This run uses the IHP SG13G2 PDK with a modified .lib file. The gates' delay, capacitance and power values were changed, so the results differ from those of the original IHP SG13G2. The other PDK files (.lef, .gds, wire RC) are unchanged.

### src/rtl/lif_pkg.sv
// Shared constants for the leaky-integrate-and-fire neuron tile.
// Latency: n/a (constants and pure helper functions only).
// Backpressure: n/a.
package lif_pkg;

  // Width of the membrane potential and of the input current.
  localparam int DATA_W = 8;

  // The threshold is the 4-bit config nibble with this fixed nibble below it.
  localparam logic [3:0] THR_LOW_NIBBLE = 4'hF;

  // Bit positions of the config fields carried on uio_in.
  localparam int TN_LSB = 0;
  localparam int TN_W   = 4;
  localparam int LS_LSB = 4;
  localparam int LS_W   = 3;
  localparam int RE_BIT = 7;

  // Default number of clamped cycles following a spike.
  localparam int DEF_REFRACT_CYCLES = 2;

  // Build the firing threshold from the config nibble: range 15..255.
  function automatic logic [DATA_W-1:0] make_thr(input logic [TN_W-1:0] tn);
    return {tn, THR_LOW_NIBBLE};
  endfunction

endpackage

### src/rtl/lif_integrate.sv
// Leak, integrate and compare datapath for one LIF neuron.
// Latency: purely combinational (0 cycles).
// Backpressure: none; evaluated every cycle, the caller decides whether to commit.
module lif_integrate
  import lif_pkg::*;
(
  input  logic [DATA_W-1:0] u,
  input  logic [DATA_W-1:0] cur,
  input  logic [LS_W-1:0]   ls,
  input  logic [DATA_W-1:0] thr,
  output logic [DATA_W-1:0] s_sat,
  output logic              fire
);

  logic [DATA_W-1:0] leak;
  logic [DATA_W-1:0] leaked;
  logic [DATA_W:0]   sum;

  // Leak term: a zero shift means "no leak", not "leak everything".
  always_comb begin
    leak = '0;
    if (ls != '0) begin
      leak = u >> ls;
    end
  end

  // Integrate one extra bit wide, saturate, then compare against threshold.
  // leak never exceeds u, so the subtraction cannot wrap.
  always_comb begin
    leaked = u - leak;
    sum    = {1'b0, leaked} + {1'b0, cur};
    s_sat  = sum[DATA_W] ? {DATA_W{1'b1}} : sum[DATA_W-1:0];
    fire   = (s_sat >= thr);
  end

endmodule

### src/rtl/lif_neuron.sv
// TinyTapeout tile: one LIF neuron, spike on uo_out[0], potential on uo_out[7:1].
// Latency: a crossing computed in cycle k shows on uo_out[0] in cycle k+1.
// Backpressure: none; ena=0 freezes potential and refractory count, drops spike.
module lif_neuron
  import lif_pkg::*;
#(
  parameter int REFRACT_CYCLES = DEF_REFRACT_CYCLES,
  parameter int REFRACT_W      = 4
) (
  input  logic       clk,
  input  logic       rst,
  input  logic [7:0] ui_in,
  output logic [7:0] uo_out,
  input  logic [7:0] uio_in,
  output logic [7:0] uio_out,
  output logic [7:0] uio_oe,
  input  logic       ena
);

  localparam logic [REFRACT_W-1:0] REFRACT_INIT = REFRACT_W'(REFRACT_CYCLES);
  localparam logic [REFRACT_W-1:0] RCNT_ONE     = REFRACT_W'(1);

  // Registered state.
  logic [DATA_W-1:0]    u_q, u_d;
  logic                 spike_q, spike_d;
  logic [REFRACT_W-1:0] rcnt_q, rcnt_d;

  // Static config decoded straight off the pins; a change applies at the next edge.
  logic [TN_W-1:0]   cfg_tn;
  logic [LS_W-1:0]   cfg_ls;
  logic              cfg_re;
  logic [DATA_W-1:0] thr;

  // Datapath results.
  logic [DATA_W-1:0] s_sat;
  logic              fire;

  assign cfg_tn = uio_in[TN_LSB +: TN_W];
  assign cfg_ls = uio_in[LS_LSB +: LS_W];
  assign cfg_re = uio_in[RE_BIT];
  assign thr    = make_thr(cfg_tn);

  lif_integrate u_integrate (
    .u     (u_q),
    .cur   (ui_in),
    .ls    (cfg_ls),
    .thr   (thr),
    .s_sat (s_sat),
    .fire  (fire)
  );

  // Next-state: refractory clamp beats firing, firing beats plain integration.
  // The spike is a single-cycle pulse, so it defaults low on every edge.
  always_comb begin
    u_d     = u_q;
    spike_d = 1'b0;
    rcnt_d  = rcnt_q;
    if (ena) begin
      if (rcnt_q != '0) begin
        u_d    = '0;
        rcnt_d = rcnt_q - RCNT_ONE;
      end else if (fire) begin
        spike_d = 1'b1;
        u_d     = '0;
        rcnt_d  = cfg_re ? REFRACT_INIT : '0;
      end else begin
        u_d = s_sat;
      end
    end
  end

  // State registers with immediate asynchronous clear.
  always_ff @(posedge clk or posedge rst) begin
    if (rst) begin
      u_q     <= '0;
      spike_q <= 1'b0;
      rcnt_q  <= '0;
    end else begin
      u_q     <= u_d;
      spike_q <= spike_d;
      rcnt_q  <= rcnt_d;
    end
  end

  // Pin mapping: u[0] is not exposed, bit 0 carries the spike instead.
  assign uo_out  = {u_q[DATA_W-1:1], spike_q};
  assign uio_out = 8'h00;
  assign uio_oe  = 8'h00;

endmodule

### config.mk
export PLATFORM = ihp-sg13g2
export DESIGN_NAME = lif_neuron
export DESIGN_NICKNAME = d
export VERILOG_FILES = /design/src/rtl/lif_pkg.sv /design/src/rtl/lif_integrate.sv /design/src/rtl/lif_neuron.sv
export SDC_FILE = /design/constraint.sdc
export NUM_CORES = 1
export LEC_CHECK = 0
export ABC_CLOCK_PERIOD_IN_PS = 4400
export BUFFER_PORTS_ARGS = -buffer_cell sg13g2_buf_4
export CAP_MARGIN = 5
export CORE_MARGIN = 18
export CORE_UTILIZATION = 60
export CTS_CLUSTER_SIZE = 5
export DETAILED_ROUTE_END_ITERATION = 16
export GPL_ROUTABILITY_DRIVEN = 0
export GPL_TIMING_DRIVEN = 0
export HOLD_SLACK_MARGIN = 0.05
export LIB_FILES = /design/modified/sg13g2_stdcell_typ_1p20V_25C.lib
export PLACE_DENSITY = 0.83
export REMOVE_ABC_BUFFERS = 1
export SETUP_SLACK_MARGIN = 0.5
export SYNTH_ARGS = -nofsm -noshare
export SYNTH_HDL_FRONTEND = slang
export SYNTH_SLANG_ARGS = --single-unit
### constraint.sdc
create_clock -name clk -period 4.4 [get_ports clk]
set_clock_uncertainty 0.15 [all_clocks]
set_input_delay 0.44 -clock clk [delete_from_list [all_inputs] [get_ports clk]]
set_output_delay 0.44 -clock clk [all_outputs]
set_load 0.01 [all_outputs]
### ihp-sg13g2_excerpts/config.mk
# Excerpt of ihp-sg13g2/config.mk
# The design's config.mk overrides what is set with ?=.
export DONT_USE_CELLS += \
sg13g2_lgcp_1 \
sg13g2_sighold \
sg13g2_slgcp_1 \
sg13g2_dfrbp_2
export IO_PLACER_V ?= Metal2
export IO_PLACER_H ?= Metal3
export CORE_MARGIN ?= 17.5
export PLACE_DENSITY ?= 0.65
export MIN_ROUTING_LAYER    ?= Metal2
export MAX_ROUTING_LAYER    ?= Metal5
### ihp-sg13g2_excerpts/tech.lef
# Excerpt of ihp-sg13g2/lef/sg13g2_tech.lef
LAYER Metal2
  TYPE ROUTING ;
  DIRECTION VERTICAL ;
  PITCH 0.48 ;
  WIDTH 0.20 ;
END Metal2
LAYER Metal3
  TYPE ROUTING ;
  DIRECTION HORIZONTAL ;
  PITCH 0.42 ;
  WIDTH 0.20 ;
END Metal3
LAYER Metal4
  TYPE ROUTING ;
  DIRECTION VERTICAL ;
  PITCH 0.48 ;
  WIDTH 0.20 ;
END Metal4
LAYER Metal5
  TYPE ROUTING ;
  DIRECTION HORIZONTAL ;
  PITCH 0.42 ;
  WIDTH 0.20 ;
END Metal5
# Excerpt of ihp-sg13g2/lef/sg13g2_stdcell.lef
SITE CoreSite
  CLASS CORE ;
  SIZE 0.48 BY 3.78 ;
END CoreSite
### ihp-sg13g2_excerpts/setRC.tcl
# Excerpt of ihp-sg13g2/setRC.tcl
# Resistance in kohm and capacitance in pF, per um of wire. Final timing uses extracted values instead.
set_layer_rc -layer Metal2 -resistance 2.53519E-03 -capacitance 1.69121E-04
set_layer_rc -layer Metal3 -resistance 1.54329E-03 -capacitance 1.82832E-04
set_layer_rc -layer Metal4 -resistance 6.31424E-04 -capacitance 1.66454E-04
set_layer_rc -layer Metal5 -resistance 6.84051E-04 -capacitance 8.57431E-05
set_wire_rc -signal -resistance 2.07259E-03 -capacitance 1.73072E-04
set_wire_rc -clock -resistance 2.48603E-03 -capacitance 1.44812E-04
### ihp-sg13g2_excerpts/modified/cells.lib
/* modified .lib (not the original values) */
/* An excerpt, not the whole library; the values are the modified ones that the flow read. It holds,
   for a selection of cell families, the type with the most total area after synthesis (run 1). It
   also covers part of the worst setup path after synthesis (run 1). Delay tables are given for some
   arcs of that path, cut to the rows and columns near its slews and loads. Where several tables fit
   an arc's edges, the slowest sets its delay; tables that set no delay on this path are left out.
   The other tables are samples, cut to their first index points. Everything else is left out. */
/* /design/modified/sg13g2_stdcell_typ_1p20V_25C.lib (modified) */
library (sg13g2_stdcell_typ_1p20V_25C) {
  delay_model : table_lookup;
  capacitive_load_unit (1,pf);
  leakage_power_unit : "1pW";
  time_unit : "1ns";
  voltage_unit : "1V";
  nom_voltage : 1.2;
  power_lut_template (POWER_7x7ds1) {
    variable_1 : input_transition_time;
    variable_2 : total_output_net_capacitance;
  }
  lu_table_template (TIMING_DELAY_7x7ds1) {
    variable_1 : input_net_transition;
    variable_2 : total_output_net_capacitance;
  }
  power_lut_template (passive_POWER_7x1ds1) {
    variable_1 : input_transition_time;
  }
  cell (sg13g2_a221oi_1) {
    area : 14.5152;
    cell_leakage_power : 348.862;
    pin (Y) {
      direction : "output";
      function : "!((A1*A2)+(B1*B2)+C1)";
      max_capacitance : 0.3;
      timing () {
        related_pin : "A1";
        timing_sense : negative_unate;
        timing_type : combinational;
        when : "(A2 * !B1 * !B2 * !C1)";
        cell_fall (TIMING_DELAY_7x7ds1) {
          index_1 ("0.0966, 0.174, 0.3294");
          index_2 ("0.001, 0.0234, 0.039");
          values ( \
            "0.110163, 0.243839, 0.32663", \
            "0.140766, 0.292346, 0.378282", \
            "0.185616, 0.371099, 0.469361" \
          );
        }
      }
      internal_power () {
        related_pin : "C1";
        rise_power (POWER_7x7ds1) {
          index_1 ("0.0186, 0.0966, 0.174");
          index_2 ("0.001, 0.0234");
          values ( \
            "0.00481847, 0.00522247", \
            "0.00463321, 0.00491348", \
            "0.00480724, 0.00491988" \
          );
        }
      }
    }
    pin (A1) {
      direction : "input";
      capacitance : 0.00296655;
    }
    pin (A2) {
      direction : "input";
      capacitance : 0.00300247;
    }
    pin (B1) {
      direction : "input";
      capacitance : 0.00292453;
    }
    pin (B2) {
      direction : "input";
      capacitance : 0.00302059;
    }
    pin (C1) {
      direction : "input";
      capacitance : 0.0028559;
    }
  }
  cell (sg13g2_and2_1) {
    area : 9.072;
    cell_leakage_power : 356.41;
    pin (X) {
      direction : "output";
      function : "(A*B)";
      max_capacitance : 0.3;
    }
    pin (A) {
      direction : "input";
      capacitance : 0.00244086;
    }
    pin (B) {
      direction : "input";
      capacitance : 0.00243468;
    }
  }
  cell (sg13g2_and3_1) {
    area : 12.7008;
    pin (X) {
      direction : "output";
      function : "(A*B*C)";
      max_capacitance : 0.3;
      timing () {
        related_pin : "B";
        timing_sense : positive_unate;
        timing_type : combinational;
        cell_fall (TIMING_DELAY_7x7ds1) {
          index_1 ("0.0186, 0.0966, 0.174");
          index_2 ("0.001, 0.0234");
          values ( \
            "0.0604051, 0.113436", \
            "0.0942982, 0.148293", \
            "0.116622, 0.172186" \
          );
        }
      }
    }
    pin (A) {
      direction : "input";
      capacitance : 0.00243429;
    }
    pin (B) {
      direction : "input";
      capacitance : 0.00241383;
    }
    pin (C) {
      direction : "input";
      capacitance : 0.00242158;
    }
  }
  cell (sg13g2_buf_1) {
    area : 7.2576;
    cell_leakage_power : 175.404;
    pin (X) {
      direction : "output";
      function : "A";
      max_capacitance : 0.3;
    }
    pin (A) {
      direction : "input";
      capacitance : 0.00217285;
    }
  }
  cell (sg13g2_buf_4) {
    area : 14.5152;
    pin (X) {
      direction : "output";
      function : "A";
      max_capacitance : 1.2;
      timing () {
        related_pin : "A";
        timing_sense : positive_unate;
        timing_type : combinational;
        cell_fall (TIMING_DELAY_7x7ds1) {
          index_1 ("0.0186, 0.0966, 0.174, 0.3294");
          index_2 ("0.001, 0.0936");
          values ( \
            "0.0611957, 0.124113", \
            "0.0978482, 0.161754", \
            "0.122034, 0.187985", \
            "0.156451, 0.227148" \
          );
        }
      }
    }
    pin (A) {
      direction : "input";
      capacitance : 0.00355406;
    }
  }
  cell (sg13g2_dfrbpq_1) {
    area : 48.9888;
    cell_leakage_power : 944.455;
    pin (Q) {
      direction : "output";
      function : "IQ";
      max_capacitance : 0.3;
      timing () {
        related_pin : "CLK";
        timing_sense : non_unate;
        timing_type : rising_edge;
        cell_rise (TIMING_DELAY_7x7ds1) {
          index_1 ("0.0186, 0.0966");
          index_2 ("0.001, 0.0234");
          values ( \
            "0.223526, 0.316825", \
            "0.277253, 0.371374" \
          );
        }
      }
    }
    pin (CLK) {
      direction : "input";
      capacitance : 0.00202187;
      internal_power () {
        rise_power (passive_POWER_7x1ds1) {
          index_1 ("0.0186, 0.0966");
          values ( \
            "0.0157969, 0.0152445" \
          );
        }
      }
    }
    pin (D) {
      direction : "input";
      capacitance : 0.00103632;
    }
    pin (RESET_B) {
      direction : "input";
      capacitance : 0.00371326;
    }
    ff (IQ,IQN) {
      clear : "RESET_B'";
      clocked_on : "CLK";
      next_state : "D";
    }
  }
  cell (sg13g2_inv_1) {
    area : 5.4432;
    cell_leakage_power : 120.966;
    pin (Y) {
      direction : "output";
      function : "!(A)";
      max_capacitance : 0.3;
      timing () {
        related_pin : "A";
        timing_sense : negative_unate;
        timing_type : combinational;
        cell_rise (TIMING_DELAY_7x7ds1) {
          index_1 ("0.0186, 0.0966");
          index_2 ("0.001, 0.0234");
          values ( \
            "0.0248833, 0.102725", \
            "0.0481984, 0.154129" \
          );
        }
      }
    }
    pin (A) {
      direction : "input";
      capacitance : 0.00266673;
    }
  }
  cell (sg13g2_mux2_1) {
    area : 18.144;
    cell_leakage_power : 615.847;
    pin (X) {
      direction : "output";
      function : "(!S*A0)+(S*A1)";
      max_capacitance : 0.3;
      timing () {
        related_pin : "S";
        timing_sense : negative_unate;
        timing_type : combinational;
        when : "(A0 * !A1)";
        cell_rise (TIMING_DELAY_7x7ds1) {
          index_1 ("0.0186, 0.0966");
          index_2 ("0.001, 0.0234, 0.039");
          values ( \
            "0.10285, 0.164476, 0.203353", \
            "0.132488, 0.194206, 0.233096" \
          );
        }
      }
    }
    pin (A0) {
      direction : "input";
      capacitance : 0.00255811;
    }
    pin (A1) {
      direction : "input";
      capacitance : 0.00265384;
    }
    pin (S) {
      direction : "input";
      capacitance : 0.00464629;
    }
  }
  cell (sg13g2_nand3_1) {
    area : 9.072;
    cell_leakage_power : 242.374;
    pin (Y) {
      direction : "output";
      function : "!(A*B*C)";
      max_capacitance : 0.3;
      timing () {
        related_pin : "B";
        timing_sense : negative_unate;
        timing_type : combinational;
        cell_fall (TIMING_DELAY_7x7ds1) {
          index_1 ("0.174, 0.3294");
          index_2 ("0.001, 0.0234");
          values ( \
            "0.081007, 0.213873", \
            "0.100415, 0.259163" \
          );
        }
      }
    }
    pin (A) {
      direction : "input";
      capacitance : 0.0025054;
    }
    pin (B) {
      direction : "input";
      capacitance : 0.00261826;
    }
    pin (C) {
      direction : "input";
      capacitance : 0.00259188;
    }
  }
  cell (sg13g2_nor2_1) {
    area : 7.2576;
    cell_leakage_power : 115.264;
    pin (Y) {
      direction : "output";
      function : "!(A+B)";
      max_capacitance : 0.3;
    }
    pin (A) {
      direction : "input";
      capacitance : 0.00307109;
    }
    pin (B) {
      direction : "input";
      capacitance : 0.00294825;
    }
  }
  cell (sg13g2_nor3_1) {
    area : 9.072;
    pin (Y) {
      direction : "output";
      function : "!(A+B+C)";
      max_capacitance : 0.3;
      timing () {
        related_pin : "A";
        timing_sense : negative_unate;
        timing_type : combinational;
        cell_fall (TIMING_DELAY_7x7ds1) {
          index_1 ("0.0186, 0.0966");
          index_2 ("0.001, 0.0234");
          values ( \
            "0.0369779, 0.104671", \
            "0.0784776, 0.167145" \
          );
        }
      }
    }
    pin (A) {
      direction : "input";
      capacitance : 0.00304109;
    }
    pin (B) {
      direction : "input";
      capacitance : 0.00305248;
    }
    pin (C) {
      direction : "input";
      capacitance : 0.00292775;
    }
  }
  cell (sg13g2_o21ai_1) {
    area : 9.072;
    cell_leakage_power : 330.53;
    pin (Y) {
      direction : "output";
      function : "!((A1+A2)*B1)";
      max_capacitance : 0.3;
      timing () {
        related_pin : "A1";
        timing_sense : negative_unate;
        timing_type : combinational;
        cell_fall (TIMING_DELAY_7x7ds1) {
          index_1 ("0.174, 0.3294");
          index_2 ("0.001, 0.0234");
          values ( \
            "0.141121, 0.323888", \
            "0.175008, 0.399642" \
          );
        }
      }
      internal_power () {
        related_pin : "B1";
        rise_power (POWER_7x7ds1) {
          index_1 ("0.0186, 0.0966, 0.174");
          index_2 ("0.001, 0.0234");
          values ( \
            "0.00274456, 0.00357685", \
            "0.00249601, 0.00319434", \
            "0.00273631, 0.00295991" \
          );
        }
      }
    }
    pin (A1) {
      direction : "input";
      capacitance : 0.00246123;
    }
    pin (A2) {
      direction : "input";
      capacitance : 0.00243864;
    }
    pin (B1) {
      direction : "input";
      capacitance : 0.00234303;
    }
  }
  cell (sg13g2_or4_1) {
    area : 14.5152;
    cell_leakage_power : 297.862;
    pin (X) {
      direction : "output";
      function : "(A+B+C+D)";
      max_capacitance : 0.3;
      timing () {
        related_pin : "A";
        timing_sense : positive_unate;
        timing_type : combinational;
        cell_rise (TIMING_DELAY_7x7ds1) {
          index_1 ("0.0186, 0.0966");
          index_2 ("0.001, 0.0234");
          values ( \
            "0.0655235, 0.133075", \
            "0.107311, 0.174714" \
          );
        }
      }
    }
    pin (A) {
      direction : "input";
      capacitance : 0.00248434;
    }
    pin (B) {
      direction : "input";
      capacitance : 0.00239726;
    }
    pin (C) {
      direction : "input";
      capacitance : 0.00236581;
    }
    pin (D) {
      direction : "input";
      capacitance : 0.002287;
    }
  }
  cell (sg13g2_tielo) {
    area : 7.2576;
    cell_leakage_power : 107.019;
    pin (L_LO) {
      direction : "output";
      function : "0";
    }
  }
  cell (sg13g2_xnor2_1) {
    area : 14.5152;
    cell_leakage_power : 444.069;
    pin (Y) {
      direction : "output";
      function : "!(A^B)";
      max_capacitance : 0.3;
      timing () {
        related_pin : "A";
        timing_sense : non_unate;
        timing_type : combinational;
        cell_rise (TIMING_DELAY_7x7ds1) {
          index_1 ("0.0186, 0.0966");
          index_2 ("0.001, 0.0234");
          values ( \
            "0.0565719, 0.193872", \
            "0.0852153, 0.227326" \
          );
        }
      }
    }
    pin (A) {
      direction : "input";
      capacitance : 0.00416012;
    }
    pin (B) {
      direction : "input";
      capacitance : 0.00376535;
    }
  }
}
The following results are with the modified .lib, not the original.
**Yosys cells after proc, flatten, opt, wreduce, memory -nomap -nowiden**

Index checks and enable logic that the tools add are counted.

- Register bits after elaboration: 13
- Input bits: 19
- Word-level logic and storage cells: 22

- Add/sub/neg operators: 3
- $lt $le $gt $ge: 1
- Shift operators: 1
- Multiplexer cells: 10
- Reductions and logical operators: 4

Operators by type and width:

| kind | count |
|---|---|
| 2-to-1 mux 8 bit | 4 |
| adder 8 x 8 -> 9 bit | 1 |
| >= comparator 8 bit | 1 |
| 2-to-1 mux 4 bit | 2 |
| right shift 8 x 3 -> 8 bit | 1 |
| subtractor 8 bit | 1 |
| nonzero test 4 bit | 1 |
| subtractor 4 x 1 -> 4 bit, second input constant | 1 |
| 2-to-1 mux 1 bit | 3 |
| nonzero test 3 bit | 1 |
| 2-to-1 mux 2 bit | 1 |
| AND reduction 2 bit | 1 |
| nonzero test 2 bit | 1 |

**Logic depth before layout (Yosys ltp)**

Gate-level depths: netlist (run 1).

- Depth in word-level cells: 9
- Mapped depth: 17

**Cells and area by module**

Synthesis (run 1) repeated with hierarchy kept, for this count alone.

- Cells, all modules: 326
- Area, all modules: 3,833.6 sq um

By module, submodules not included:

| module | instances | cells each | area an instance (sq um) | seq. area each (sq um) |
|---|---|---|---|---|
| lif_integrate | 1 | 252 | 2,623.4 | 0.0 |
| lif_neuron | 1 | 74 | 1,210.2 | 636.9 |

**Worst setup path before layout (run 1)**

OpenSTA, ideal clock, no wires.

- Path type: input to register
- Start point: input uio_in[5]
- End point: register u_q[0]
- Setup time: 195 ps
- Data arrival time: 3,408 ps
- Setup slack: 647 ps
- Stages: 17
- Buffers on the path: 2
- Path through: buf_8 -> mux2_1 -> a22oi_1 -> a21o_2 -> and3_1 -> a221oi_1 -> nand3_1 -> a221oi_1 -> o21ai_1 -> buf_4 -> a21oi_2 -> nor3_1 -> o21ai_1 -> a221oi_1 -> a221oi_1 -> nand2_2 -> o21ai_1

- Cells in the longest elaborated chain, start to end: 8
- Elaborated cells between the ends (all ways): 9

Ends and longest elaborated chain:

| what | line | source |
|---|---|---|
| from (decl) | lif_neuron.sv:14 | `input logic [7:0] uio_in,` |
| right shift 8 x 3 -> 8 bit / nonzero test 3 bit (equally long branches) | lif_integrate.sv:23, lif_integrate.sv:22 |  |
| 2-to-1 mux 8 bit * | lif_integrate.sv:22 | `if (ls != '0) begin` |
| subtractor 8 bit * | lif_integrate.sv:30 | `leaked = u - leak;` |
| adder 8 x 8 -> 9 bit * | lif_integrate.sv:31 | `sum = {1'b0, leaked} + {1'b0, cur};` |
| 2-to-1 mux 8 bit * | lif_integrate.sv:32 | `s_sat = sum[DATA_W] ? {DATA_W{1'b1}} : sum[DATA_W-1:0];` |
| >= comparator 8 bit | lif_integrate.sv:33 | `fire = (s_sat >= thr);` |
| 2-to-1 mux 8 bit * | lif_neuron.sv:62 | `end else if (fire) begin` |
| 2-to-1 mux 8 bit * | lif_neuron.sv:59 | `if (rcnt_q != '0) begin` |
| to (signal assigned) | lif_neuron.sv:79 | `u_q <= u_d;` |
| to (decl) | lif_neuron.sv:24 | `logic [DATA_W-1:0] u_q, u_d;` |

Mark *: on every way between the ends. The rest lies on a longest branch, timed or not.
A chain may end at the register's enable or synchronous reset.

**Worst setup path after layout (run 1)**

- Start point: input uio_in[5]
- End point: register u_q[4]

Same word-level chain as after synthesis.

**Cells and area after synthesis (run 1), for the excerpt's cell types**

Instances and area:

| cell type | count | area (sq um) |
|---|---|---|
| dfrbpq_1 | 13 | 636.9 |
| a221oi_1 | 15 | 217.7 |
| o21ai_1 | 24 | 217.7 |
| buf_1 | 29 | 210.5 |
| and2_1 | 23 | 208.7 |
| xnor2_1 | 14 | 203.2 |
| nand3_1 | 22 | 199.6 |
| nor2_1 | 19 | 137.9 |
| nor3_1 | 13 | 117.9 |
| mux2_1 | 6 | 108.9 |
| inv_1 | 19 | 103.4 |
| and3_1 | 8 | 101.6 |
| or4_1 | 5 | 72.6 |
| buf_4 | 2 | 29.0 |
| tielo | 1 | 7.3 |
| types not in the excerpt (21) | 135 | 1,402.2 |
| all cells | 348 | 3,975.0 |

**Worst setup path after synthesis (run 1), arc by arc**

OpenSTA, ideal clock, no wires.

- Path type: input to register
- Arrival at the input port: 0.4400 ns

Arc by arc:

| cell type | arc | transitions | slew at the input (ns) | load capacitance (pF) | cell delay (ns) |
|---|---|---|---|---|---|
| buf_8 | A to X | fall to fall | 0.0000 | 0.0335 | 0.0643 |
| mux2_1 | S to X | fall to rise | 0.0269 | 0.0091 | 0.1283 |
| a22oi_1 | A1 to Y | rise to fall | 0.0496 | 0.0138 | 0.1434 |
| a21o_2 | A2 to X | fall to fall | 0.1396 | 0.0132 | 0.2420 |
| and3_1 | B to X | fall to fall | 0.0591 | 0.0030 | 0.0827 |
| a221oi_1 | A2 to Y | fall to rise | 0.0229 | 0.0111 | 0.2652 |
| nand3_1 | B to Y | rise to fall | 0.2601 | 0.0158 | 0.1891 |
| a221oi_1 | B1 to Y | fall to rise | 0.1486 | 0.0101 | 0.2768 |
| o21ai_1 | A1 to Y | rise to fall | 0.2444 | 0.0034 | 0.1781 |
| buf_4 | A to X | fall to fall | 0.1048 | 0.0220 | 0.1150 |
| a21oi_2 | A2 to Y | fall to rise | 0.0337 | 0.0030 | 0.0785 |
| nor3_1 | A to Y | rise to fall | 0.0662 | 0.0055 | 0.0784 |
| o21ai_1 | A1 to Y | fall to rise | 0.0583 | 0.0130 | 0.2615 |
| a221oi_1 | A1 to Y | rise to fall | 0.2639 | 0.0030 | 0.1816 |
| a221oi_1 | A2 to Y | fall to rise | 0.1389 | 0.0209 | 0.4285 |
| nand2_2 | A to Y | rise to fall | 0.4116 | 0.0119 | 0.1096 |
| o21ai_1 | A1 to Y | fall to rise | 0.0876 | 0.0010 | 0.1448 |

- Data arrival time: 3.4078 ns
- Data required time: 4.0550 ns
- Setup slack: 0.6472 ns

The following results are with the modified .lib, not the original.
==> results of run 1 <==
[area by class of cell]
| class | instances | area, µm² |
|---|---|---|
| clock buffer | 4 | 50.8 |
| multi-input combinational | 281 | 3010 |
| sequential | 13 | 639 |
| fill | 340 | 1620 |
| inverter | 19 | 103 |
| tie | 16 | 116 |
| timing repair buffer | 87 | 907 |
[where the power goes]
part | switching (mW) | total, mW | internal, mW
Sequential | 0.0262 | 0.336 | 0.310
Clock | 0.0195 | 0.0529 | 0.0333
Combinational | 0.620 | 1.27 | 0.646
Total | 0.666 | 1.66 | 0.989
[layer usage]
metal   wire, µm  vias to the layer above  global-route usage  part of all wire
Metal3      4080                      140               0.133              0.43
Metal1         -                     1370                   -                 -
Metal5         0                        -                   0                 0
Metal4       652                        0                   0             0.069
Metal2      4660                     1186               0.223              0.50
[registers in the layout, indices dropped and copies added (netlist names)]
signal and cells:
rcnt_q 4, spike_q 1, u_q 8
[what timing repair did]
action | in CTS | in global routing
setup buffers | 17 | 28
setup endpoints to repair | 10 | 10
pin swaps | 10 | 23
gates resized for setup | 4 | 24
[cells by family (layout without fill, tap and decap cells)]
logic type,count (synthesis),in the layout,synth area share
simple gates,167,167,0.394
flops,13,13,0.160
mux,7,7,0.0370
other cells,1,16,0.00183
compound gates,90,90,0.248
xor+xnor,17,17,0.0621
buf+inv,53,110,0.0968
[tightest hold or removal path, stage by stage, from the launching register on]
cell and delay, ps:
dfrbpq_1 250, nand2_1 30, o21ai_1 70
[stage by stage]
step | setup TNS [ps] | cells
after floorplan | 0 | 329
after global placement | -3020 | 355
after detailed placement | -5340 | 371
after CTS | 0 | 392
after global routing | 0 | 420
final | 0 | 420
[synthesized netlist by cell type, drive strengths merged (13+ instances only)]
cell    count
nor2b      14
inv        19
nor2       19
xnor2      14
o21ai      24
nor3       13
a21o       16
buf        34
nand2      26
a221oi     15
dfrbpq     13
nand3      22
and2       23
a21oi      25
[final timing paths]
kind	endpoint	cells after the start	startpoint
setup / recovery	u_q[4]$_DFFE_PP0P_	21	uio_in[5]
hold / removal	rcnt_q[0]$_DFFE_PP0P_	2	rcnt_q[0]$_DFFE_PP0P_
setup reg to reg	u_q[4]$_DFFE_PP0P_	20	u_q[3]$_DFFE_PP0P_
hold reg to reg	rcnt_q[0]$_DFFE_PP0P_	2	rcnt_q[0]$_DFFE_PP0P_
max in group asynchronous	rcnt_q[2]$_DFFE_PP0P_	3	rst
min in group asynchronous	u_q[4]$_DFFE_PP0P_	3	rst
[cells in the final DEF (no fill, tap or decap), types with 2 or more instances in the layout]
cell type,instances
a21o_1,14
or2_1,4
nor3_2,3
buf_1,42
nor2_1,19
nand2_1,25
and3_1,8
nand3_1,22
mux2_1,6
nor2b_2,5
nor3_1,10
xnor2_1,14
xor2_1,3
nand2b_1,12
a22oi_1,10
and4_1,4
nand3b_1,2
buf_2,14
or4_1,5
buf_8,2
inv_1,19
nor4_1,4
a21o_2,2
a221oi_1,15
tielo,16
or3_1,2
a21oi_2,7
buf_4,33
nor2b_1,9
a21oi_1,18
o21ai_1,24
nand4_1,8
dfrbpq_1,12
and2_1,22
==> results.py, run 1 <==
metrics = {
    "clock_tree": {
        "clock-root-buffer": "buf_4",
        "htreeDepth": 1,
        "numCtsBuffers": 3,
        "cts-hold-fix-buffers": 0,
        "cts.path.max_buffers": 2,
        "cts_tree": "built",
        "clock_latency_ps": 160,
        "path_clk_slew_ps": 40,
        "clock_sinks": 13,
    },
    "critical_path": {
        "worstPathCellList": "buf_4 > buf_4 > nor2b_2 > a22oi_1 > buf_2 > a22oi_1 > a22oi_1 > buf_2 > a21o_1 > and2_2 > a221oi_1 > o21ai_1 > buf_2 > a21o_1 > and2_1 > a221oi_1 > a221oi_1 > a221oi_1 > buf_2 > nand2_2 > o21ai_1",
        "cp_num_buf_inv": 6,
        "startpoint_type": "primary input",
        "crit_path_end_kind": "flop",
        "path_class": "primary input to flop",
        "critPathMaxStageDelay_ps": 270,
        "path_delay_family": "compound AO/OA/AOI/OAI gates",
        "required_ps": 4200,
        "reg2reg_slack_ps": 620,
        "slowest_stage": "a221oi_1",
        "crit_fanout": 8,
        "arrival_ps": 3580,
    },
    "final_layout": {
        "area_growth_pct": 21.3,
        "diodes": 0,
        "drive_gt1_frac": 0.167,
        "final_net_count": 440,
        "fin_util": 0.749,
        "stdcell_area_mm2": 0.00482,
    },
    "floorplanning": {
        "initial_core_util": 0.617,
        "die_y_um": 117,
        "n_tap_cell": 0,
        "die_area_mm2": 0.0138,
        "row_count": 21,
        "coreArea_mm2": 0.00644,
        "io_pins": 43,
        "die_w_um": 117,
    },
    "placed_design": {
        "post-place-ws_ps": -629,
        "port_buffers": 26,
        "postPlaceCellArea_mm2": 0.00430,
        "dp_hpwl_um": 6870,
    },
    "timing": {
        "holdWs_ps": 262,
        "fin_crit_ps": 3780,
        "timing.slew.headroom": 0.749,
        "period_share": 0.860,
        "hold_viol": 0,
        "setup_viol": 0,
        "rsz0062_at_grt": "no",
        "worst-slew-pin-transition_ps": 629,
        "drv_fanout": 0,
        "max_freq_mhz": 264,
        "worst_slack_ps": 615,
        "drv_slew": 0,
    },
    "global_routing": {
        "antenna_found_initial": 0,
        "grt_pass1_vias": 2414,
        "grt_max_degree": 9,
        "track_usage": 0.0863,
        "grt_pass1_wl_um": 14100,
        "gr-total-overflow": 0,
    },
    "synthesis": {
        "syn_area_mm2": 0.00398,
        "ys_ff_latch": 13,
        "yosysWarnings": 1,
        "synth.top_cells.by_area": "dfrbpq_1 (16%), a221oi_1 (5.5%), o21ai_1 (5.5%)",
        "ys.flop_type": "dfrbpq_1",
        "synth_top_area_frac": 0.160,
        "syn_avg_cell_area_um2": 11.4,
        "synth_area_leader_cell": "dfrbpq_1",
        "ys_seq_area_frac": 0.160,
        "post_synth_num_cell_types": 36,
        "synthCells": 348,
    },
    "detailed_routing": {
        "avgRoutedWirePerCell_um": 22.4,
        "routed_wl_um": 9390,
        "vias": 2696,
        "ant_nets": 0,
        "route.detailed.drc": 0,
        "dr.pass1.iters": 4,
        "vias_per_cell": 6.42,
        "drt_iter0_markers": 204,
    },
    "min_path": {
        "worst_hold_path_type": "flop to flop",
    },
    "pwr": {
        "powerDensity_mw_per_mm2": 343,
        "ir_drop_v": 0.00271,
        "p_leak_nw": 242,
        "total_power_mw": 1.66,
    },
    "flow_run": {
        "drv_cap": 0,
    },
    "status": {
        "status": "finished, final reports clean",
    },
}
Note: power is estimated with default switching activity, not from simulation.
==> inputs of run 2 (changes only) <==
--- a/config.mk
+++ b/config.mk
@@ -17,7 +17,6 @@
 export HOLD_SLACK_MARGIN = 0.05
 export LIB_FILES = /design/modified/sg13g2_stdcell_typ_1p20V_25C.lib
 export PLACE_DENSITY = 0.83
-export REMOVE_ABC_BUFFERS = 1
 export SETUP_SLACK_MARGIN = 0.5
 export SYNTH_ARGS = -nofsm -noshare
 export SYNTH_HDL_FRONTEND = slang
==> constraint.sdc (replaced) <==
create_clock -name clk -period 4.4 [get_ports clk]
set_clock_uncertainty 0.15 [all_clocks]
set_input_delay 0.44 -clock clk [delete_from_list [all_inputs] [get_ports clk]]
set_output_delay 0.44 -clock clk [all_outputs]
set_load 0.005 [all_outputs]
The following results are with the modified .lib, not the original.
==> results.py, run 2 (synthesized netlist as in run 1, its figures left out) <==
metrics = {
    "final_layout": {
        "final_common_cell": "buf_1",
        "diodes": 0,
        "top_regs": "u_q (8), rcnt_q (4), spike_q (1)",
        "layout_common_cells": "buf_1 (72), buf_4 (32), nand2_1 (25)",
        "stdcell_area_mm2": 0.00516,
        "largest_reg_flops": 8,
        "area_growth_pct": 29.8,
        "drive_gt1_frac": 0.168,
        "final_net_count": 473,
        "largest-register": "u_q",
    },
    "pwr": {
        "switching_share": 0.401,
        "total_power_mw": 1.69,
        "net-switching-power_uw": 676,
        "p_leak_nw": 218,
        "powerDensity_mw_per_mm2": 327,
        "ir_drop_v": 0.00375,
        "pwr-share-clk": 0.033,
        "combPwrFrac": 0.766,
        "power_frac_seq": 0.201,
        "p_int_mw": 1.01,
    },
    "clock_tree": {
        "cts_tree": "built",
        "cts-hold-fix-buffers": 0,
        "clock_sinks": 13,
        "htreeDepth": 1,
        "clock_latency_ps": 170,
        "path_clk_slew_ps": 50,
        "clock-root-buffer": "buf_4",
        "numCtsBuffers": 3,
        "cts.path.max_buffers": 2,
    },
    "placed_design": {
        "post-place-ws_ps": -477,
        "dp_hpwl_um": 7200,
        "postPlaceCellArea_mm2": 0.00453,
        "port_buffers": 26,
    },
    "critical_path": {
        "startpoint": "uio_in[4]",
        "startpoint_type": "primary input",
        "arrival_ps": 3700,
        "slowest_stage": "a221oi_1",
        "worstPathCellList": "buf_4 > buf_2 > buf_8 > nor2b_1 > a22oi_1 > buf_2 > a22oi_1 > a22oi_1 > buf_2 > a21o_1 > and2_2 > a221oi_1 > buf_2 > o21ai_1 > buf_4 > a21o_1 > and2_1 > a221oi_1 > a221oi_1 > a221oi_1 > buf_2 > nand2_2 > o21ai_1",
        "path_delay_family": "compound AO/OA/AOI/OAI gates",
        "cp_num_buf_inv": 8,
        "timing.rr.start": "u_q[7]$_DFFE_PP0P_",
        "path_class": "primary input to flop",
        "cpMostUsedCell": "buf_2",
        "crit_fanout": 8,
        "critPathMaxStageDelay_ps": 260,
        "required_ps": 4190,
        "crit_path_end_kind": "flop",
    },
    "timing": {
        "max_freq_mhz": 256,
        "setup_viol": 0,
        "hold_viol": 0,
        "worst_slack_ps": 492,
        "drv_slew": 0,
        "rsz0062_at_grt": "no",
        "drv_fanout": 0,
        "worst-slew-pin-transition_ps": 728,
        "fin_crit_ps": 3910,
        "period_share": 0.888,
        "timing.slew.headroom": 0.710,
    },
    "detailed_routing": {
        "ant_nets": 0,
        "vias_per_cell": 6.49,
        "route.detailed.drc": 0,
        "drt_iter0_markers": 233,
        "dr.pass1.iters": 4,
        "vias": 2941,
        "avgRoutedWirePerCell_um": 22.6,
        "routed_wl_um": 10200,
    },
    "global_routing": {
        "antenna_found_initial": 0,
        "gr-total-overflow": 0,
        "grt_pass1_vias": 2610,
        "grt_max_degree": 9,
        "grt_pass1_wl_um": 15100,
        "track_usage": 0.0911,
    },
    "status": {
        "status": "finished, final reports clean",
    },
    "floorplanning": {
        "n_tap_cell": 0,
        "row_count": 21,
        "die_area_mm2": 0.0138,
        "io_pins": 43,
        "coreArea_mm2": 0.00644,
        "die_w_um": 117,
        "initial_core_util": 0.617,
        "die_y_um": 117,
    },
    "min_path": {
        "worst_hold_path_type": "flop to flop",
        "min_from": "rcnt_q[0]$_DFFE_PP0P_",
    },
    "flow_run": {
        "drv_cap": 0,
    },
}
-- run 2: changes by cell type in the layout (fill, tap and decap cells not counted), moves of 2 or more --
cell / change
buf_16: +2
buf_1: +30
dfrbpq_1: -3
dfrbpq_2: +3
a21oi_2: -2
nor2b_2: +2
a21oi_1: +2
nor2b_1: -2
-- run 2: per-layer routing --
layer | up-vias | global-route usage | routed length [µm]
Metal1 | 1434 | - | -
Metal2 | 1324 | 0.235 | 5170
Metal3 | 183 | 0.140 | 4240
Metal4 | 0 | 0.00207 | 845
Metal5 | - | 0 | 0
-- run 2: final timing paths --
check,end,slack [ps],cells after the start
hold / removal,rcnt_q[0]$_DFFE_PP0P_,270,2
min in group asynchronous,u_q[5]$_DFFE_PP0P_,530,3
setup reg to reg,u_q[7]$_DFFE_PP0P_,570,22
hold reg to reg,rcnt_q[0]$_DFFE_PP0P_,270,2
max in group asynchronous,rcnt_q[1]$_DFFE_PP0P_,3450,3
setup / recovery,u_q[7]$_DFFE_PP0P_,490,23
-- run 2: worst min-delay path: cells and delay by family (launching register included) --
kind / cells / cell delay (ps)
compound gates: 1 / 70
flops: 1 / 260
simple gates: 1 / 30
-- run 2: power groups by stage --
stage	Combinational, mW	Clock [mW]	Sequential [mW]
3_3_place_gp	1.07	0	0.336
4_1_cts	1.17	0.0556	0.334
5_1_grt	1.40	0.0598	0.342
2_1_floorplan	0.868	0	0.328
3_5_place_dp	1.10	0	0.337
6_report	1.29	0.0555	0.339
-- run 2: cell type report --
cell class / count / area (µm²)
Multi-Input combinational cell: 281 / 3010
Fill cell: 305 / 1280
Timing Repair Buffer: 86 / 951
Tie cell: 16 / 116
Clock buffer: 4 / 50.8
Inverter: 19 / 103
Sequential cell: 13 / 644
Buffer: 34 / 283
-- run 2: what timing repair did --
action	4_1_cts	5_1_grt
resized for setup	4	29
setup buffers	21	29
endpoints found under the hold margin	0	0
pin swaps	12	25
endpoints found under the setup margin	10	10
-- run 2: per-stage QoR --
stage / hold slack, ps / setup TNS [ps] / instances / utilization
final: 268 / 0 / 453 / 0.801
after detailed placement: 236 / -3860 / 399 / 0.704
after CTS: 266 / 0 / 424 / 0.742
after floorplan: 210 / 0 / 363 / -
after global routing: 299 / 0 / 453 / 0.801
after global placement: 237 / -1720 / 389 / 0.693
==> inputs of run 3 (changes only) <==
--- a/config.mk
+++ b/config.mk
@@ -9,14 +9,14 @@
 export BUFFER_PORTS_ARGS = -buffer_cell sg13g2_buf_4
 export CAP_MARGIN = 5
 export CORE_MARGIN = 18
-export CORE_UTILIZATION = 60
+export CORE_UTILIZATION = 45
 export CTS_CLUSTER_SIZE = 5
 export DETAILED_ROUTE_END_ITERATION = 16
 export GPL_ROUTABILITY_DRIVEN = 0
 export GPL_TIMING_DRIVEN = 0
 export HOLD_SLACK_MARGIN = 0.05
 export LIB_FILES = /design/modified/sg13g2_stdcell_typ_1p20V_25C.lib
-export PLACE_DENSITY = 0.83
+export PLACE_DENSITY_LB_ADDON = 0.3
 export SETUP_SLACK_MARGIN = 0.5
 export SYNTH_ARGS = -nofsm -noshare
 export SYNTH_HDL_FRONTEND = slang
The following results are with the modified .lib, not the original.
==> results.py, run 3 (synthesized netlist as in run 1, its figures left out) <==
metrics = {
    "global_routing": {
        "grt_max_degree": 9,
        "antenna_found_initial": 0,
        "grt_pass1_wl_um": 15900,
        "grt_pass1_vias": 2704,
        "gr-total-overflow": 0,
        "track_usage": 0.0780,
    },
    "critical_path": {
        "reg2reg_to": "u_q[3]$_DFFE_PP0P_",
        "required_ps": 4200,
        "arrival_ps": 3550,
        "rr_worst_depth": 22,
        "worstPathCellList": "buf_4 > nor2b_2 > a22oi_1 > buf_2 > buf_1 > a22oi_1 > a22oi_1 > buf_1 > a21o_1 > and2_2 > a221oi_1 > o21ai_1 > buf_4 > a21o_1 > and2_2 > a221oi_1 > a221oi_1 > a221oi_1 > buf_2 > nand2_2 > o21ai_1",
        "cpMostUsedCell": "a221oi_1",
        "critPathMaxStageDelay_ps": 230,
        "path_delay_family": "compound AO/OA/AOI/OAI gates",
        "startpoint_type": "primary input",
        "cp_num_buf_inv": 6,
        "crit_fanout": 6,
        "crit_path_end_kind": "flop",
        "path_class": "primary input to flop",
        "reg2reg_slack_ps": 700,
        "timing.rr.start": "u_q[7]$_DFFE_PP0P_",
        "slowest_stage": "a221oi_1",
    },
    "detailed_routing": {
        "wl_metal2_um": 5450,
        "route.detailed.drc": 0,
        "dr_wl_metal4_um": 402,
        "dr.pass1.iters": 4,
        "drt_iter0_markers": 207,
        "vias": 2826,
        "avgRoutedWirePerCell_um": 22.6,
        "vias_per_cell": 6.22,
        "routed_wl_um": 10300,
        "wl_metal3_um": 4410,
        "ant_nets": 0,
    },
    "pwr": {
        "ir_drop_v": 0.00380,
        "powerDensity_mw_per_mm2": 331,
        "p_leak_nw": 436,
    },
    "final_layout": {
        "final_cells": 454,
        "fin_util": 0.619,
        "layout_common_cells": "buf_1 (68), buf_4 (34), nand2_1 (25)",
        "filler_cell_count": 485,
        "largest_reg_flops": 8,
        "largest-register": "u_q",
        "area_growth_pct": 32.2,
        "top_regs": "u_q (8), rcnt_q (4), spike_q (1)",
        "drive_gt1_frac": 0.183,
        "diodes": 0,
        "final_net_count": 474,
        "stdcell_area_mm2": 0.00526,
        "final_common_cell": "buf_1",
    },
    "min_path": {
        "min_path_cells": 2,
        "worst_hold_path_type": "flop to flop",
        "whs_endpoint": "rcnt_q[0]$_DFFE_PP0P_",
        "min_from": "rcnt_q[0]$_DFFE_PP0P_",
    },
    "timing": {
        "drv_slew": 0,
        "hold_viol": 0,
        "worst-slew-pin-transition_ps": 584,
        "period_share": 0.853,
        "worst_slack_ps": 645,
        "timing.slew.headroom": 0.767,
        "setup_viol": 0,
        "max_freq_mhz": 266,
        "fin_crit_ps": 3750,
        "rsz0062_at_grt": "yes",
        "drv_fanout": 0,
    },
    "placed_design": {
        "postPlaceCellArea_mm2": 0.00453,
        "post-place-ws_ps": -662,
        "dp.cells": 399,
        "port_buffers": 26,
        "dp_hpwl_um": 7630,
    },
    "floorplanning": {
        "die_y_um": 130,
        "io_pins": 43,
        "die_w_um": 130,
        "die_area_mm2": 0.0169,
        "n_tap_cell": 0,
        "initial_core_util": 0.468,
        "row_count": 24,
        "coreArea_mm2": 0.00849,
    },
    "clock_tree": {
        "clock-root-buffer": "buf_4",
        "cts_tree": "built",
        "path_clk_slew_ps": 40,
        "htreeDepth": 1,
        "clock_latency_ps": 170,
        "numCtsBuffers": 3,
        "clock_sinks": 13,
        "cts.path.max_buffers": 2,
    },
    "flow_run": {
        "drv_cap": 0,
    },
    "status": {
        "status": "finished, final reports clean",
    },
}
-- run 3: cell types whose count changed in the layout (fill, tap and decap cells not counted), moves of 2 or more --
cell	delta
a21oi_1	-3
a21oi_2	+3
buf_1	-4
buf_4	+2
dfrbpq_1	+2
dfrbpq_2	-2
nor2b_1	+2
nor2b_2	-2
-- run 3: layer usage --
layer   vias up  GRT usage  share of wire
Metal5        -          0              0
Metal4        0          0          0.039
Metal3      102      0.119           0.43
Metal2     1280      0.204           0.53
Metal1     1444          -              -
-- run 3: where the power goes --
group | internal [mW] | total (mW) | switching, mW
registers | 0.311 | 0.338 | 0.0274
logic | 0.711 | 1.35 | 0.638
clock network | 0.0334 | 0.0550 | 0.0213
total | 1.06 | 1.74 | 0.686
-- run 3: how the worst max path moves through the flow --
stage / start / endpoint / slack, ps / cells after the start
6_report: uio_in[6] / u_q[3]$_DFFE_PP0P_ / 650 / 21
5_1_grt: uio_in[5] / u_q[7]$_DFFE_PP0P_ / 380 / 24
4_1_cts: uio_in[5] / u_q[3]$_DFFE_PP0P_ / 500 / 25
3_5_place_dp: uio_in[5] / u_q[3]$_DFFE_PP0P_ / -660 / 19
3_3_place_gp: uio_in[6] / u_q[3]$_DFFE_PP0P_ / -410 / 17
2_1_floorplan: uio_in[5] / u_q[0]$_DFFE_PP0P_ / 650 / 17
-- run 3: tightest hold or removal path: stages, from the launching register on --
cell and delay [ps]:
dfrbpq_1 250, nand2_1 40, o21ai_1 60
-- run 3: metrics by stage --
stage               hold slack [ps]  power, mW  setup TNS [ps]
finish                          258       1.74               0
global route                    286       1.88               0
CTS                             260       1.59               0
detailed placement              244       1.46           -5610
global placement                225       1.43           -2970
floorplan                       210       1.20               0
-- run 3: layout make-up --
| type | instances | area, µm² | share of cell area |
|---|---|---|---|
| Inverter | 19 | 103 | 0.0197 |
| Tie cell | 16 | 116 | 0.0221 |
| Timing Repair Buffer | 87 | 991 | 0.188 |
| Buffer | 34 | 321 | 0.0611 |
| Sequential cell | 13 | 640 | 0.122 |
| Clock buffer | 4 | 50.8 | 0.00967 |
| Multi-Input combinational cell | 281 | 3030 | 0.577 |
-- run 3: what timing repair did --
item,CTS,global route
setup endpoints to repair,10,10
pin swaps,12,23
hold buffers,0,0
resized for setup,6,35
setup buffers,20,31
